<file path="src/rtl/field_stream_arbiter.sv">
// Packet-atomic round-robin arbiter: two Avalon-ST pixel sinks share one source.
// Orphan beats (no SOP while idle) are discarded and counted for debug.
module field_stream_arbiter #(
    parameter int SYMBOLS_PER_BEAT = 3,
    parameter int BITS_PER_SYMBOL  = 8,
    parameter int DROP_CNT_W       = 16,
    localparam int DATA_WIDTH      = SYMBOLS_PER_BEAT * BITS_PER_SYMBOL
) (
    input  logic                  clock,
    input  logic                  reset_n,
    input  logic [DATA_WIDTH-1:0] din0_data,
    input  logic                  din0_valid,
    input  logic                  din0_startofpacket,
    input  logic                  din0_endofpacket,
    output logic                  din0_ready,
    input  logic [DATA_WIDTH-1:0] din1_data,
    input  logic                  din1_valid,
    input  logic                  din1_startofpacket,
    input  logic                  din1_endofpacket,
    output logic                  din1_ready,
    output logic [DATA_WIDTH-1:0] dout_data,
    output logic                  dout_valid,
    output logic                  dout_startofpacket,
    output logic                  dout_endofpacket,
    input  logic                  dout_ready,
    output logic [1:0]            grant,
    output logic [DROP_CNT_W-1:0] drop_count
);

    typedef enum logic [1:0] {
        IDLE = 2'd0,
        OWN0 = 2'd1,
        OWN1 = 2'd2
    } state_t;

    state_t                state;
    state_t                state_nxt;
    logic                  rr_ptr;
    logic                  rr_nxt;
    logic                  out_free;
    logic                  cand0;
    logic                  cand1;
    logic                  orph0;
    logic                  orph1;
    logic [1:0]            drop_inc;
    logic                  load;
    logic [DATA_WIDTH-1:0] load_data;
    logic                  load_sop;
    logic                  load_eop;
    logic [DROP_CNT_W:0]   drop_sum;

    // Output register can take a beat when empty or being drained this cycle.
    assign out_free = dout_ready | ~dout_valid;

    assign cand0 = din0_valid & din0_startofpacket;
    assign cand1 = din1_valid & din1_startofpacket;
    assign orph0 = din0_valid & ~din0_startofpacket;
    assign orph1 = din1_valid & ~din1_startofpacket;

    assign grant = {state == OWN1, state == OWN0};

    assign drop_sum = {1'b0, drop_count}
                    + {{(DROP_CNT_W-1){1'b0}}, drop_inc};

    // Arbitration, handshake and next-state decision.
    always_comb begin
        state_nxt  = state;
        rr_nxt     = rr_ptr;
        din0_ready = 1'b0;
        din1_ready = 1'b0;
        drop_inc   = 2'd0;
        load       = 1'b0;
        load_data  = din0_data;
        load_sop   = din0_startofpacket;
        load_eop   = din0_endofpacket;
        unique case (state)
            IDLE: begin
                din0_ready = orph0;
                din1_ready = orph1;
                drop_inc   = {1'b0, orph0} + {1'b0, orph1};
                if (cand0 && cand1) begin
                    state_nxt = rr_ptr ? OWN1 : OWN0;
                end else if (cand0) begin
                    state_nxt = OWN0;
                end else if (cand1) begin
                    state_nxt = OWN1;
                end
            end
            OWN0: begin
                din0_ready = out_free;
                if (din0_valid && out_free) begin
                    load = 1'b1;
                    if (din0_endofpacket) begin
                        state_nxt = IDLE;
                        rr_nxt    = 1'b1;
                    end
                end
            end
            OWN1: begin
                din1_ready = out_free;
                load_data  = din1_data;
                load_sop   = din1_startofpacket;
                load_eop   = din1_endofpacket;
                if (din1_valid && out_free) begin
                    load = 1'b1;
                    if (din1_endofpacket) begin
                        state_nxt = IDLE;
                        rr_nxt    = 1'b0;
                    end
                end
            end
            default: begin
                state_nxt = IDLE;
            end
        endcase
    end

    // Owner state and round-robin pointer.
    always_ff @(posedge clock or negedge reset_n) begin
        if (!reset_n) begin
            state  <= IDLE;
            rr_ptr <= 1'b0;
        end else begin
            state  <= state_nxt;
            rr_ptr <= rr_nxt;
        end
    end

    // Registered output stage; holds its beat while stalled.
    always_ff @(posedge clock or negedge reset_n) begin
        if (!reset_n) begin
            dout_valid         <= 1'b0;
            dout_data          <= '0;
            dout_startofpacket <= 1'b0;
            dout_endofpacket   <= 1'b0;
        end else if (load) begin
            dout_valid         <= 1'b1;
            dout_data          <= load_data;
            dout_startofpacket <= load_sop;
            dout_endofpacket   <= load_eop;
        end else if (dout_ready) begin
            dout_valid <= 1'b0;
        end
    end

    // Saturating count of discarded orphan beats.
    always_ff @(posedge clock or negedge reset_n) begin
        if (!reset_n) begin
            drop_count <= '0;
        end else if (drop_sum[DROP_CNT_W]) begin
            drop_count <= '1;
        end else begin
            drop_count <= drop_sum[DROP_CNT_W-1:0];
        end
    end

endmodule
</file>
<file path="config.mk">
export PLATFORM = asap7
export DESIGN_NAME = field_stream_arbiter
export DESIGN_NICKNAME = d
export VERILOG_FILES = /design/src/rtl/field_stream_arbiter.sv
export SDC_FILE = /design/constraint.sdc
export NUM_CORES = 1
export LEC_CHECK = 0
export BUFFER_PORTS_ARGS = -buffer_cell BUFx2_ASAP7_75t_R
export CAP_MARGIN = 20
export CORE_MARGIN = 1
export CORE_UTILIZATION = 52
export CORNER = TC
export DETAILED_ROUTE_END_ITERATION = 8
export PLACE_DENSITY = 0.89
export SLEW_MARGIN = 10
export SYNTH_ARGS = -nofsm -noshare
export SYNTH_HDL_FRONTEND = slang
export SYNTH_SLANG_ARGS = --single-unit
</file>
<file path="constraint.sdc">
# times in ps, capacitances in fF
create_clock -name clock -period 470 [get_ports clock]
set_clock_uncertainty 5 [all_clocks]
set_input_delay 23.5 -clock clock [delete_from_list [all_inputs] [get_ports clock]]
set_output_delay 23.5 -clock clock [all_outputs]
set_load 2 [all_outputs]
</file>
==> results of run 1 <==
## critical path, delay by kind of cell, from the launching register on
kind | cells | cell delay, ps
fa+ha+maj | 1 | 42
flops | 1 | 85
simple gates | 7 | 277
## final cells by class
cell class | count | area (µm²)
Sequential cell | 46 | 17.4
Multi-Input combinational cell | 183 | 17.5
Tie cell | 46 | 2.01
Tap cell | 62 | 1.81
Clock buffer | 5 | 0.365
Timing Repair Buffer | 138 | 10.1
Clock inverter | 3 | 0.248
Fill cell | 400 | 20.0
Inverter | 54 | 2.38
## state kept, by name (all words and copies together), names as in the netlist
register and cells:
dout_data 24, dout_endofpacket 1, dout_startofpacket 1, dout_valid 1, drop_count 16, rr_ptr 1
state 2
## cells by family (layout without fill, tap and decap cells)
| family | after synthesis | after routing |
|---|---|---|
| AOI/OAI and AO/OA | 81 | 81 |
| xor gates and xnor gates | 3 | 3 |
| adders and majority gates | 1 | 1 |
| buffers and inverters | 70 | 200 |
| DFF | 46 | 46 |
| other | 1 | 46 |
| and+or+nand+nor | 98 | 98 |
## timing repair
item	4_1_cts	5_1_grt
hold endpoints to repair	54	1
hold buffers	30	1
resized for setup	0	0
## stage by stage
| step | hold WS, ps | worst slack (ps) | instance area, µm² | utilization [%] |
|---|---|---|---|---|
| floorplan | -2.66 | 65.1 | 40.7 | - |
| global placement | 50.3 | 52.7 | 49.0 | 68.2 |
| detailed placement | 52.5 | 44.9 | 49.0 | 68.2 |
| CTS | 1.86 | 42.2 | 51.8 | 72.1 |
| global route | 2.22 | 31.1 | 51.9 | 72.2 |
| finish | 3.79 | 41.3 | 51.9 | 72.2 |
## final timing paths
| check | startpoint | to | slack, ps | depth (start not counted) |
|---|---|---|---|---|
| setup / recovery | state[1] | drop_count[15] | 41 | 8 |
| hold / removal | din1_data[20] | dout_data[20] | 4 | 4 |
| setup reg to reg | state[1] | drop_count[15] | 41 | 8 |
| max in group asynchronous | reset_n | dout_data[8] | 407 | 2 |
| min in group asynchronous | reset_n | drop_count[3] | 6 | 2 |
| hold reg to reg | drop_count[15] | drop_count[15] | 55 | 1 |
## synthesized netlist by cell type, types with 2 or more instances
cell type,number
OA21x2,31
AO21x1,34
OR2x2,4
NAND2x1,41
AND3x1,30
OA211x2,7
BUFx2,14
OR3x1,8
INVx1,53
OAI21x1,6
AND2x2,2
XNOR2x2,3
OR4x1,4
NOR2x1,5
AO22x1,2
BUFx6f,2
DFFASRHQNx1,46
## power breakdown
| part | internal (mW) | leakage, nW | switching, mW |
|---|---|---|---|
| registers | 0.196 | 8.72 | 0.0479 |
| clock network | 0.0141 | 0.622 | 0.0397 |
| logic | 0.196 | 27.2 | 0.199 |
## routing by layer
metal	vias up	GRT usage, %
M1	1273	-
M2	1725	19.7
M3	252	20.4
M4	75	3.05
M5	0	4.45
M6	0	0
M7	-	0
==> results.md, run 1 <==
- The via count of the first global-routing pass is 3179.
- The die is 10.6 µm tall.
- The detailed router finished its first iteration with 91 violations.
- The design draws 0.693 mW.
- For this run, design rule violations remaining after detail routing come to 0.
- The total of warnings raised by yosys is 1.
- After synthesis the netlist holds a flip-flop and latch count of 46.
- After clock tree synthesis, the clock-pin slew on the worst setup and hold paths is 47 ps.
- The number of setup violations in the final report is 0.
- The global placement routability congestion is 0.536.
- For this run, asynchronously set or reset flops after synthesis account for 100%.
- The top cell type by area accounts for 45.1% of the synthesized area.
- For this design the ratio of total power to cell area is 13400 mW/mm².
- The analysis attributes to cell leakage a power of 36.5 nW.
- The synthesized netlist occupies a cell area of 38.7 µm².
- The kind of end point of the critical path is a flop.
- The most frequently used flop master after synthesis is DFFASRHQNx1.
- The synthesized netlist devotes 22.7% of its cell area to simple gates.
- The residual antenna-violating net count after detailed routing is 0.
- The buffers inserted during post-CTS setup optimization is 0.
- The smallest clock period supported by the final layout is computed as 429 ps.
- The area share of fa/ha/maj cells after synthesis is 0.528%.
- The cell type with the highest aggregate area in the netlist is DFFASRHQNx1.
- The final net count is 532.
- The count of input and output buffers is 103.
- The library cell used most frequently in the layout, excluding fill and tap cells, is BUFx2.
- Setup repair after global routing left no endpoint under its margin.
- Wire segments on M3 add up to 440 µm in the final route.
- The max-capacitance violation count is 0.
- Once the floorplan was initialized, standard cells occupied 53.8% of the core.
- After detailed routing, the total wire length is 892 µm.
- The clock passes through at most 2 buffers.
- From synthesis to final layout, the design area changed by 34.1%.
- The worst setup path is launched from a flop.
- The run finished with clean final reports.
- The path class of the lowest-slack min-delay path is in -> reg.
- The wire length on M2 is 277 µm.
- The post-detailed-placement half-perimeter wirelength is 666 µm.
- The width of the chip is 10.6 µm.
- The library cell contributing the largest single delay on the critical path is DFFASRHQNx1.
- Across the VDD grid, the largest voltage drop is 3930 µV.
- The share of post-route cells with drive strength above 1 is 41.3%.
- The largest incremental delay on the critical path is 85 ps.
- The max-slew violation count is 0.
- 0 antenna diodes ended up in the layout.
- For the pin with the worst max-slew slack, the measured transition is 208 ps.
- The cell sitting at the root of the clock tree is a BUFx2.
- After synthesis, the cell types taking the most area are DFFASRHQNx1 (45%), NAND2x1 (9.3%), OA21x2 (8.2%).
- The relative slew slack is 35.0%.
- For this block, the via count after detailed routing is 3325.
- The top metal layer carrying routed signals is M5.
- The length of routed M4 wiring is 106 µm.
- Synthesis instantiated 25 different standard cells from the library.
- The CTS H-tree depth is 2.
- Counting every instance in the synthesized netlist gives 300.
- TritonCTS built the clock tree.
- By instance count, the cell type seen most on the critical path is OR3x1.
- The category of the critical setup timing path is reg -> reg.
- The die covers 113 µm².
- Walking the worst path, the cells encountered are AND2x2 > AND5x1 > FAx1 > OR4x2 > OR3x1 > OR2x2 > OR3x1 > NAND2x1.
- The first-pass GRT wire length is 1.41 mm.
- The clock sink total is 46.
- The core box area is 71.9 µm².
- Entering global routing, the biggest net connects 47 pins.
- In this run the worst path has a maximum fanout of 6.
- In the layout the commonest cells are BUFx2 (139), INVx1 (53), DFFASRHQNx1 (46), TIEHIx1 (46), NAND2x1 (41).
- The sum of overflow across all layers after global routing is 0.
- The count of TritonRoute iterations in the first routing pass is 3.
- At the later pin of the worst-skew pair, clock insertion delay measures 59 ps.
- The number of hold violations in the final report is 0.
- The detailed-route vias per instance is 6.19.
- The synthesized netlist devotes 20.8% of its cell area to compound gates.
- The non-filler instance count after layout is 537.
- Data on the critical path is required at its endpoint by 505 ps.
- The TritonCTS buffer count is 5.
- Dividing the detail-routed wire length by the instance count gives 1.66 µm.
- The synthesized area divided by synthesized cell count is 0.129 µm².
- The arrival time reported for the critical path endpoint is 464 ps.
- The dominant combinational cell family by area after synthesis is simple AND/OR/NAND/NOR gates.
- Static timing analysis puts the maximum clock frequency at 2330 MHz.
- The number of placed instances with taps included is 498.
- The xor/xnor cell area share of the yosys netlist is 1.24%.
- The total global-route track usage is 9.75%.
- During I/O placement, the number of pins put on the boundary was 104.
- The final critical path takes up 91.2% of the cycle.
- For this run, the register share of the synthesized area comes to 45.1%.
- After routing, the total negative slack on setup checks comes to 0 ps.
- The placement row count is 31.
(Power assumes the default switching activity.)
==> inputs of run 2 (changes only) <==
CORE_UTILIZATION = 53   (was 52)
CTS_BUF_LIST = BUFx2_ASAP7_75t_R   (was unset)
PLACE_DENSITY = 0.91   (was 0.89)
==> run 2 against run 1 <==
Non-clock buffer count decreased by 1. Die area decreased by 1.5%. Cell count decreased by 0.19%. Worst setup slack got worse by 8.5 ps. Combinational power about the same. Sequential power about the same. Count of clock-buffer cells in the layout unchanged. Via count decreased by 1.4%. Highest routed layer unchanged. Clock power decreased by 0.9%.
==> results.md, run 2 (synthesis gave the netlist of run 1 again) <==
- The total overflow left after global routing is 0.
- In the finished design, the share of the clock period the worst path needs comes to 93.0%.
- The clock tree from TritonCTS is done.
- Once detail routing completed, the nets flagged for antenna violations numbered 0.
- Entering global routing, the biggest net connects 47 pins.
- The area enclosed by the die boundary is 111 µm².
- The least setup slack across all paths after layout is 32.7 ps.
- In the final timing run, aggregate negative setup slack is 0 ps.
- The library cell contributing the largest single delay on the critical path is DFFASRHQNx1.
- In this run the most critical hold path is launched from din1_data[8].
- Timing would allow up to 2290 MHz.
- At the worst endpoint, the arrival time is 474 ps.
- The synthesis-to-layout area growth is 33.9%.
- From bottom edge to top edge, the die measures 10.5 µm.
- After detailed routing, the average wire length per cell comes to 1.62 µm.
- The critical path starts at state[1].
- The number of hold violations in the final report came to 0.
- The first TritonRoute pass finished after 4 iterations.
- The worst setup path is of the reg -> reg kind.
- In the final layout, the share of cells above drive strength 1 is 41.1%.
- The I/O pin count is 104.
- The clock latency on the worst-skew pair is 57 ps.
- The first global-routing pass estimated 1.37 mm of wire.
- Grouping stages by cell kind, the critical path spends the most delay in simple AND/OR/NAND/NOR gates.
- At the end of routability-driven placement, the weighted congestion stood at 0.534.
- The signal on the critical path passes through AND2x2 > AND5x1 > FAx1 > OR4x2 > OR3x1 > OR2x2 > NOR2x1 > AO21x1.
- The post-cts sizing count is 0.
- The number of setup violations in the final report is 0.
- The detailed router finished its first iteration with 69 violations.
- Detailed placement ended at an HPWL of 633 µm.
- The data required time of the critical path is 506 ps.
- The number of DRC violations after detailed routing is 0.
- The count of input and output buffers is 103.
- The startpoint of the worst register-to-register path is state[1].
- The TritonCTS buffer count is 5.
- The most common library cell in the layout ignoring fill and taps is BUFx2.
- In the global route stage, overall resource usage came out at 9.48%.
- Overall power consumption after layout is estimated at 0.691 mW.
- The time the worst path needs with I/O delays and setup is 437 ps.
- The initial utilization of the core area, before any placement, comes to 54.5%.
- The slew of the pin with the lowest slew margin is 205 ps.
- The layout has 357 filler cells.
- Ranked by flip-flop count, first place goes to dout_data.
- Setup repair after global routing left no endpoint under its margin.
- The tightest min-delay check is of the in -> reg type.
- Max-cap violations in this run came to 0.
- The top cell types in the final layout, fill and taps aside, are BUFx2 (138), INVx1 (53), DFFASRHQNx1 (46), TIEHIx1 (46), NAND2x1 (41).
- The nature of the critical path startpoint is a flop.
- Dividing total power by cell area gives a power density of 13300 mW/mm².
- The number of flip-flops under the largest register name is 24.
- The maximum vdd drop is 3250 µV.
- The flow ran to the end, and the final reports show no timing, DRC or antenna violations.
- The diode insertion count for antenna repair is 0.
- The pre-CTS worst setup slack is 44.8 ps.
- The core box area is 71.0 µm².
- Of all nets on the critical path, the largest fanout is 6.
- The final net count is 531.
- The placement row count is 31.
- The clock sink total is 46.
- The max-slew violation count was 0.
- On the worst path, the slowest cell contributes a delay of 85 ps.
- Detailed routing inserted a total of 3277 vias.
- In this run the number of H-tree levels came out at 2.
- The static leakage is 36.5 nW.
- After clock tree synthesis, the clock-pin slew on the worst setup and hold paths is 44 ps.
- The detailed-route vias per instance is 6.11.
- For this block, the routed nets add up to 867 µm of wire.
- The via count of the first global-routing pass is 3092.
- The tree is rooted in a BUFx2.
- In this run the horizontal extent of the chip is 10.5 µm.
- The sum of buffers and inverters on the critical path is 0.
- The worst setup path is captured at a flop.
- The clock passes through at most 2 buffers.
- The largest registers in the layout are dout_data (24), drop_count (16), state (2).
- The relative slew slack is 36.0%.
-- run 2: cell count changes in the layout (fill, tap and decap cells not counted) --
cell,previous run,this run
INVx4,0,2
BUFx2,139,138
INVx3,2,1
INVx5,1,0
-- run 2: per-layer routing --
layer / routed length (µm) / share of wire, % / GRT usage (%)
M6: 0 / 0 / 0
M5: 62 / 7.2 / 4.33
M7: 0 / 0 / 0
M4: 103 / 12 / 2.37
M2: 270 / 31 / 19.6
M3: 430 / 50 / 19.9
-- run 2: path summary, 6_finish.rpt --
kind	endpoint	slack, ps	cells after the start
max in group asynchronous	drop_count[5]	407	2
min reg2reg	drop_count[15]	52	1
max	drop_count[11]	33	8
max reg2reg	drop_count[11]	33	8
min	dout_data[8]	5	4
min in group asynchronous	dout_data[8]	7	2
-- run 2: power by group --
| group | leakage [nW] | internal, mW | switching (mW) |
|---|---|---|---|
| clock network | 0.622 | 0.0140 | 0.0394 |
| registers | 8.72 | 0.196 | 0.0469 |
| logic | 27.1 | 0.196 | 0.199 |
| total | 36.5 | 0.406 | 0.285 |
-- run 2: cell type report --
cell class | count | area [µm²] | area share (%)
multi-input combinational | 183 | 17.5 | 33.8
clock inverter | 3 | 0.248 | 0.478
inverter | 54 | 2.38 | 4.59
tap | 62 | 1.81 | 3.49
clock buffer | 5 | 0.365 | 0.703
tie | 46 | 2.01 | 3.88
timing repair buffer | 137 | 10.0 | 19.4
sequential | 46 | 17.4 | 33.7
-- run 2: timing repair --
item	4_1_cts	5_1_grt
hold endpoints to repair	51	1
setup buffers	0	0
hold buffers	29	1
-- run 2: metrics by stage --
stage          hold WS (ps)  cells  instance area [µm²]  utilization [%]
6_report               5.38    536                 51.8             73.0
3_5_place_dp           50.3    498                 49.0             69.1
3_3_place_gp           50.4    498                 49.0             69.1
4_1_cts              0.0627    535                 51.7             72.9
2_1_floorplan         -2.66    345                 40.7                -
5_1_grt                2.70    536                 51.8             73.0
-- run 2: tightest hold or removal path, cell delays in order --
cell and delay [ps]:
BUFx2 15, AND3x1 14, AO21x1 16, OA21x2 22
==> inputs of run 3 (changes only) <==
CORE_UTILIZATION = 25   (was 53)
HOLD_SLACK_MARGIN = 8.0   (was unset)
PLACE_DENSITY = unset   (was 0.91)
PLACE_DENSITY_LB_ADDON = 0.25   (was unset)
==> run 3 against run 2 <==
Design area is 5.0% higher. Via count is 1.5% higher. Sequential share of layout area is 1.6 points lower. Combinational power is 6.3% higher. Highest routed layer unchanged. Total power is 3.3% higher. First-iteration DRC count is 16% lower. Wire length is 11% higher. Non-clock buffer count is 25 higher. Register-to-register slack better by 4 ps. Maximum frequency hardly changed. Die area is 88% higher.
==> results.md, run 3 (synthesis gave the netlist of run 1 again) <==
- The run finished with clean final reports.
- For the worst setup path, the data arrival time is 409 ps.
- The floorplan step defined a core boundary enclosing 150 µm².
- From bottom edge to top edge, the die measures 14.4 µm.
- The count of TritonRoute iterations in the first routing pass is 2.
- The first-pass GRT wire length is 1.52 mm.
- The largest net degree at the start of global routing is 47.
- In the layout the commonest cells are BUFx2 (166), INVx1 (53), DFFASRHQNx1 (46), TIEHIx1 (46), NAND2x1 (41).
- The final critical path takes up 93.0% of the cycle.
- TritonCTS built the clock tree.
- The max-capacitance violation count is 0.
- The nature of the critical path startpoint is a flop.
- On the final layout, the worst hold slack is 14.2 ps.
- For this run, design rule violations remaining after detail routing come to 0.
- Subtracting the final worst setup slack from the clock period gives 437 ps.
- The placement row count is 45.
- The post-cts sizing count is 0.
- In this run the worst path has a maximum fanout of 28.
- The die covers 209 µm².
- The data required time of the critical path is 442 ps.
- The slew of the pin with the lowest slew margin is 210 ps.
- The most common library cell in the layout ignoring fill and taps is BUFx2.
- The synthesis-to-layout area growth is 40.7%.
- Measured against its own limit, the worst slew margin works out to 34.4%.
- The detailed router placed 3326 vias in this run.
- The fmax is 2290 MHz.
- The CTS root buffer is BUFx2.
- The final layout contains 556 nets.
- The signal on the critical path passes through INVx2 > NAND2x1 > INVx1 > BUFx2.
- The top register by number of flip-flops is dout_data.
- The library cell contributing the largest single delay on the critical path is NAND2x1.
- The number of placed instances with taps included is 524.
- The max-slew violation count is 0.
- Setup violations remaining at the end of the flow were counted as 0.
- Input and output buffers added on the ports amount to 103.
- The diode insertion count for antenna repair is 0.
- The path class of the lowest-slack min-delay path is in -> async.
- In the post-route analysis, the smallest setup slack over all paths is 32.8 ps.
- The congestion estimate from routability-driven global placement came to 0.544.
- Setup repair after global routing left no endpoint under its margin.
- In this run the critical register-to-register path is launched from state[1].
- The number of hold violations in the final report is 0.
- The floorplan step set the die width to 14.4 µm.
- The post-route setup TNS is 0 ps.
- The end-of-flow core utilization is 36.2%.
- The clock-pin slew reported for the worst setup and hold paths after clock tree synthesis is 42 ps.
- Cells with a size suffix above 1 make up 44.1% of the layout.
- The timing startpoint of the critical path is state[1].
- After clock tree synthesis, the flow added hold-fix buffers numbering 56.
- The sum of overflow across all layers after global routing is 0.
- After detailed routing, the average wire length per cell comes to 1.64 µm.
- The post-place instance area is 49.7 µm².
- By startpoint and endpoint, the worst setup path is classified as reg -> out.
- The maximum vdd drop is 2190 µV.
- The first-iteration detailed-routing DRC count is 58.
- Summed over all cells, the static leakage comes to 38.1 nW.
- Before CTS, the worst setup slack after placement is 42.9 ps.
- Dividing the detail-routed via count by the number of cells gives 5.65.
- Power spread over the standard cell area amounts to 13100 mW/mm².
- The non-filler instance count after layout is 589.
- The post-detailed-placement half-perimeter wirelength is 692 µm.
- The largest buffer count on any clock path is 2.
- After clock tree synthesis, the setup repair step added 0 buffers.
- At the later pin of the worst-skew pair, clock insertion delay measures 57 ps.
- In the global route stage, overall resource usage came out at 5.61%.
- The total routed wirelength is 966 µm.
- Overall power consumption after layout is estimated at 0.714 mW.
- The via count of the first global-routing pass was 3315.
- The largest registers in the layout are dout_data (24), drop_count (16), state (2).
- The number of flip-flops under the largest register name is 24.
- The residual antenna-violating net count after detailed routing is 0.
- The I/O pin count is 104.
- The post-route cell area is 54.4 µm².
- The clock sink total is 46.
- STA classifies the critical path endpoint as an output port.
- On the worst path, the slowest cell contributes a delay of 124 ps.
- The number of clock buffers added by TritonCTS is 5.
- CTS built an H-tree with a depth of 2.
- Once the floorplan was initialized, standard cells occupied 25.8% of the core.
[run 3: changes by cell type in the layout (fill, tap and decap cells not counted)]
cell    before  now
BUFx6f       0    1
INVx2        1    3
BUFx3        4    1
BUFx2      138  166
INVx4        2    0
INVx3        1    0
[run 3: worst paths after layout]
check	to	slack, ps	depth (start not counted)
min in group clock	state[1]	15	4
setup / recovery	grant[1]	33	4
setup reg to reg	drop_count[3]	37	8
hold reg to reg	drop_count[15]	52	1
max in group asynchronous	dout_data[6]	406	2
hold / removal	state[1]	14	2
[run 3: cell type report]
| class | instances | area (µm²) |
|---|---|---|
| Clock inverter | 2 | 0.117 |
| Inverter | 54 | 2.38 |
| Sequential cell | 46 | 17.4 |
| Fill cell | 786 | 95.8 |
| Clock buffer | 6 | 0.437 |
| Tie cell | 46 | 2.01 |
| Timing Repair Buffer | 162 | 11.9 |
| Multi-Input combinational cell | 183 | 17.5 |
| Tap cell | 90 | 2.62 |
[run 3: power breakdown]
| group | switching [mW] | internal, mW | total, mW |
|---|---|---|---|
| clock network | 0.0365 | 0.0140 | 0.0506 |
| registers | 0.0469 | 0.196 | 0.243 |
| logic | 0.205 | 0.215 | 0.420 |
[run 3: worst max-delay path, delay by kind of cell, from the launching register on]
family	cells	cell delay [ps]
flip-flops	1	85
buffers and inverters	3	138
AND/OR/NAND/NOR	1	124
[run 3: per-layer routing]
layer / wire [µm] / vias up / global-route usage, % / part of all wire, %
M2: 357 / 1770 / 11.5 / 37
M4: 62 / 69 / 1.55 / 6.4
M3: 472 / 166 / 11.5 / 49
M5: 72 / 0 / 2.89 / 7.5
M6: 0 / 0 / 0 / 0
M7: 0 / - / 0 / 0
M1: - / 1321 / - / -
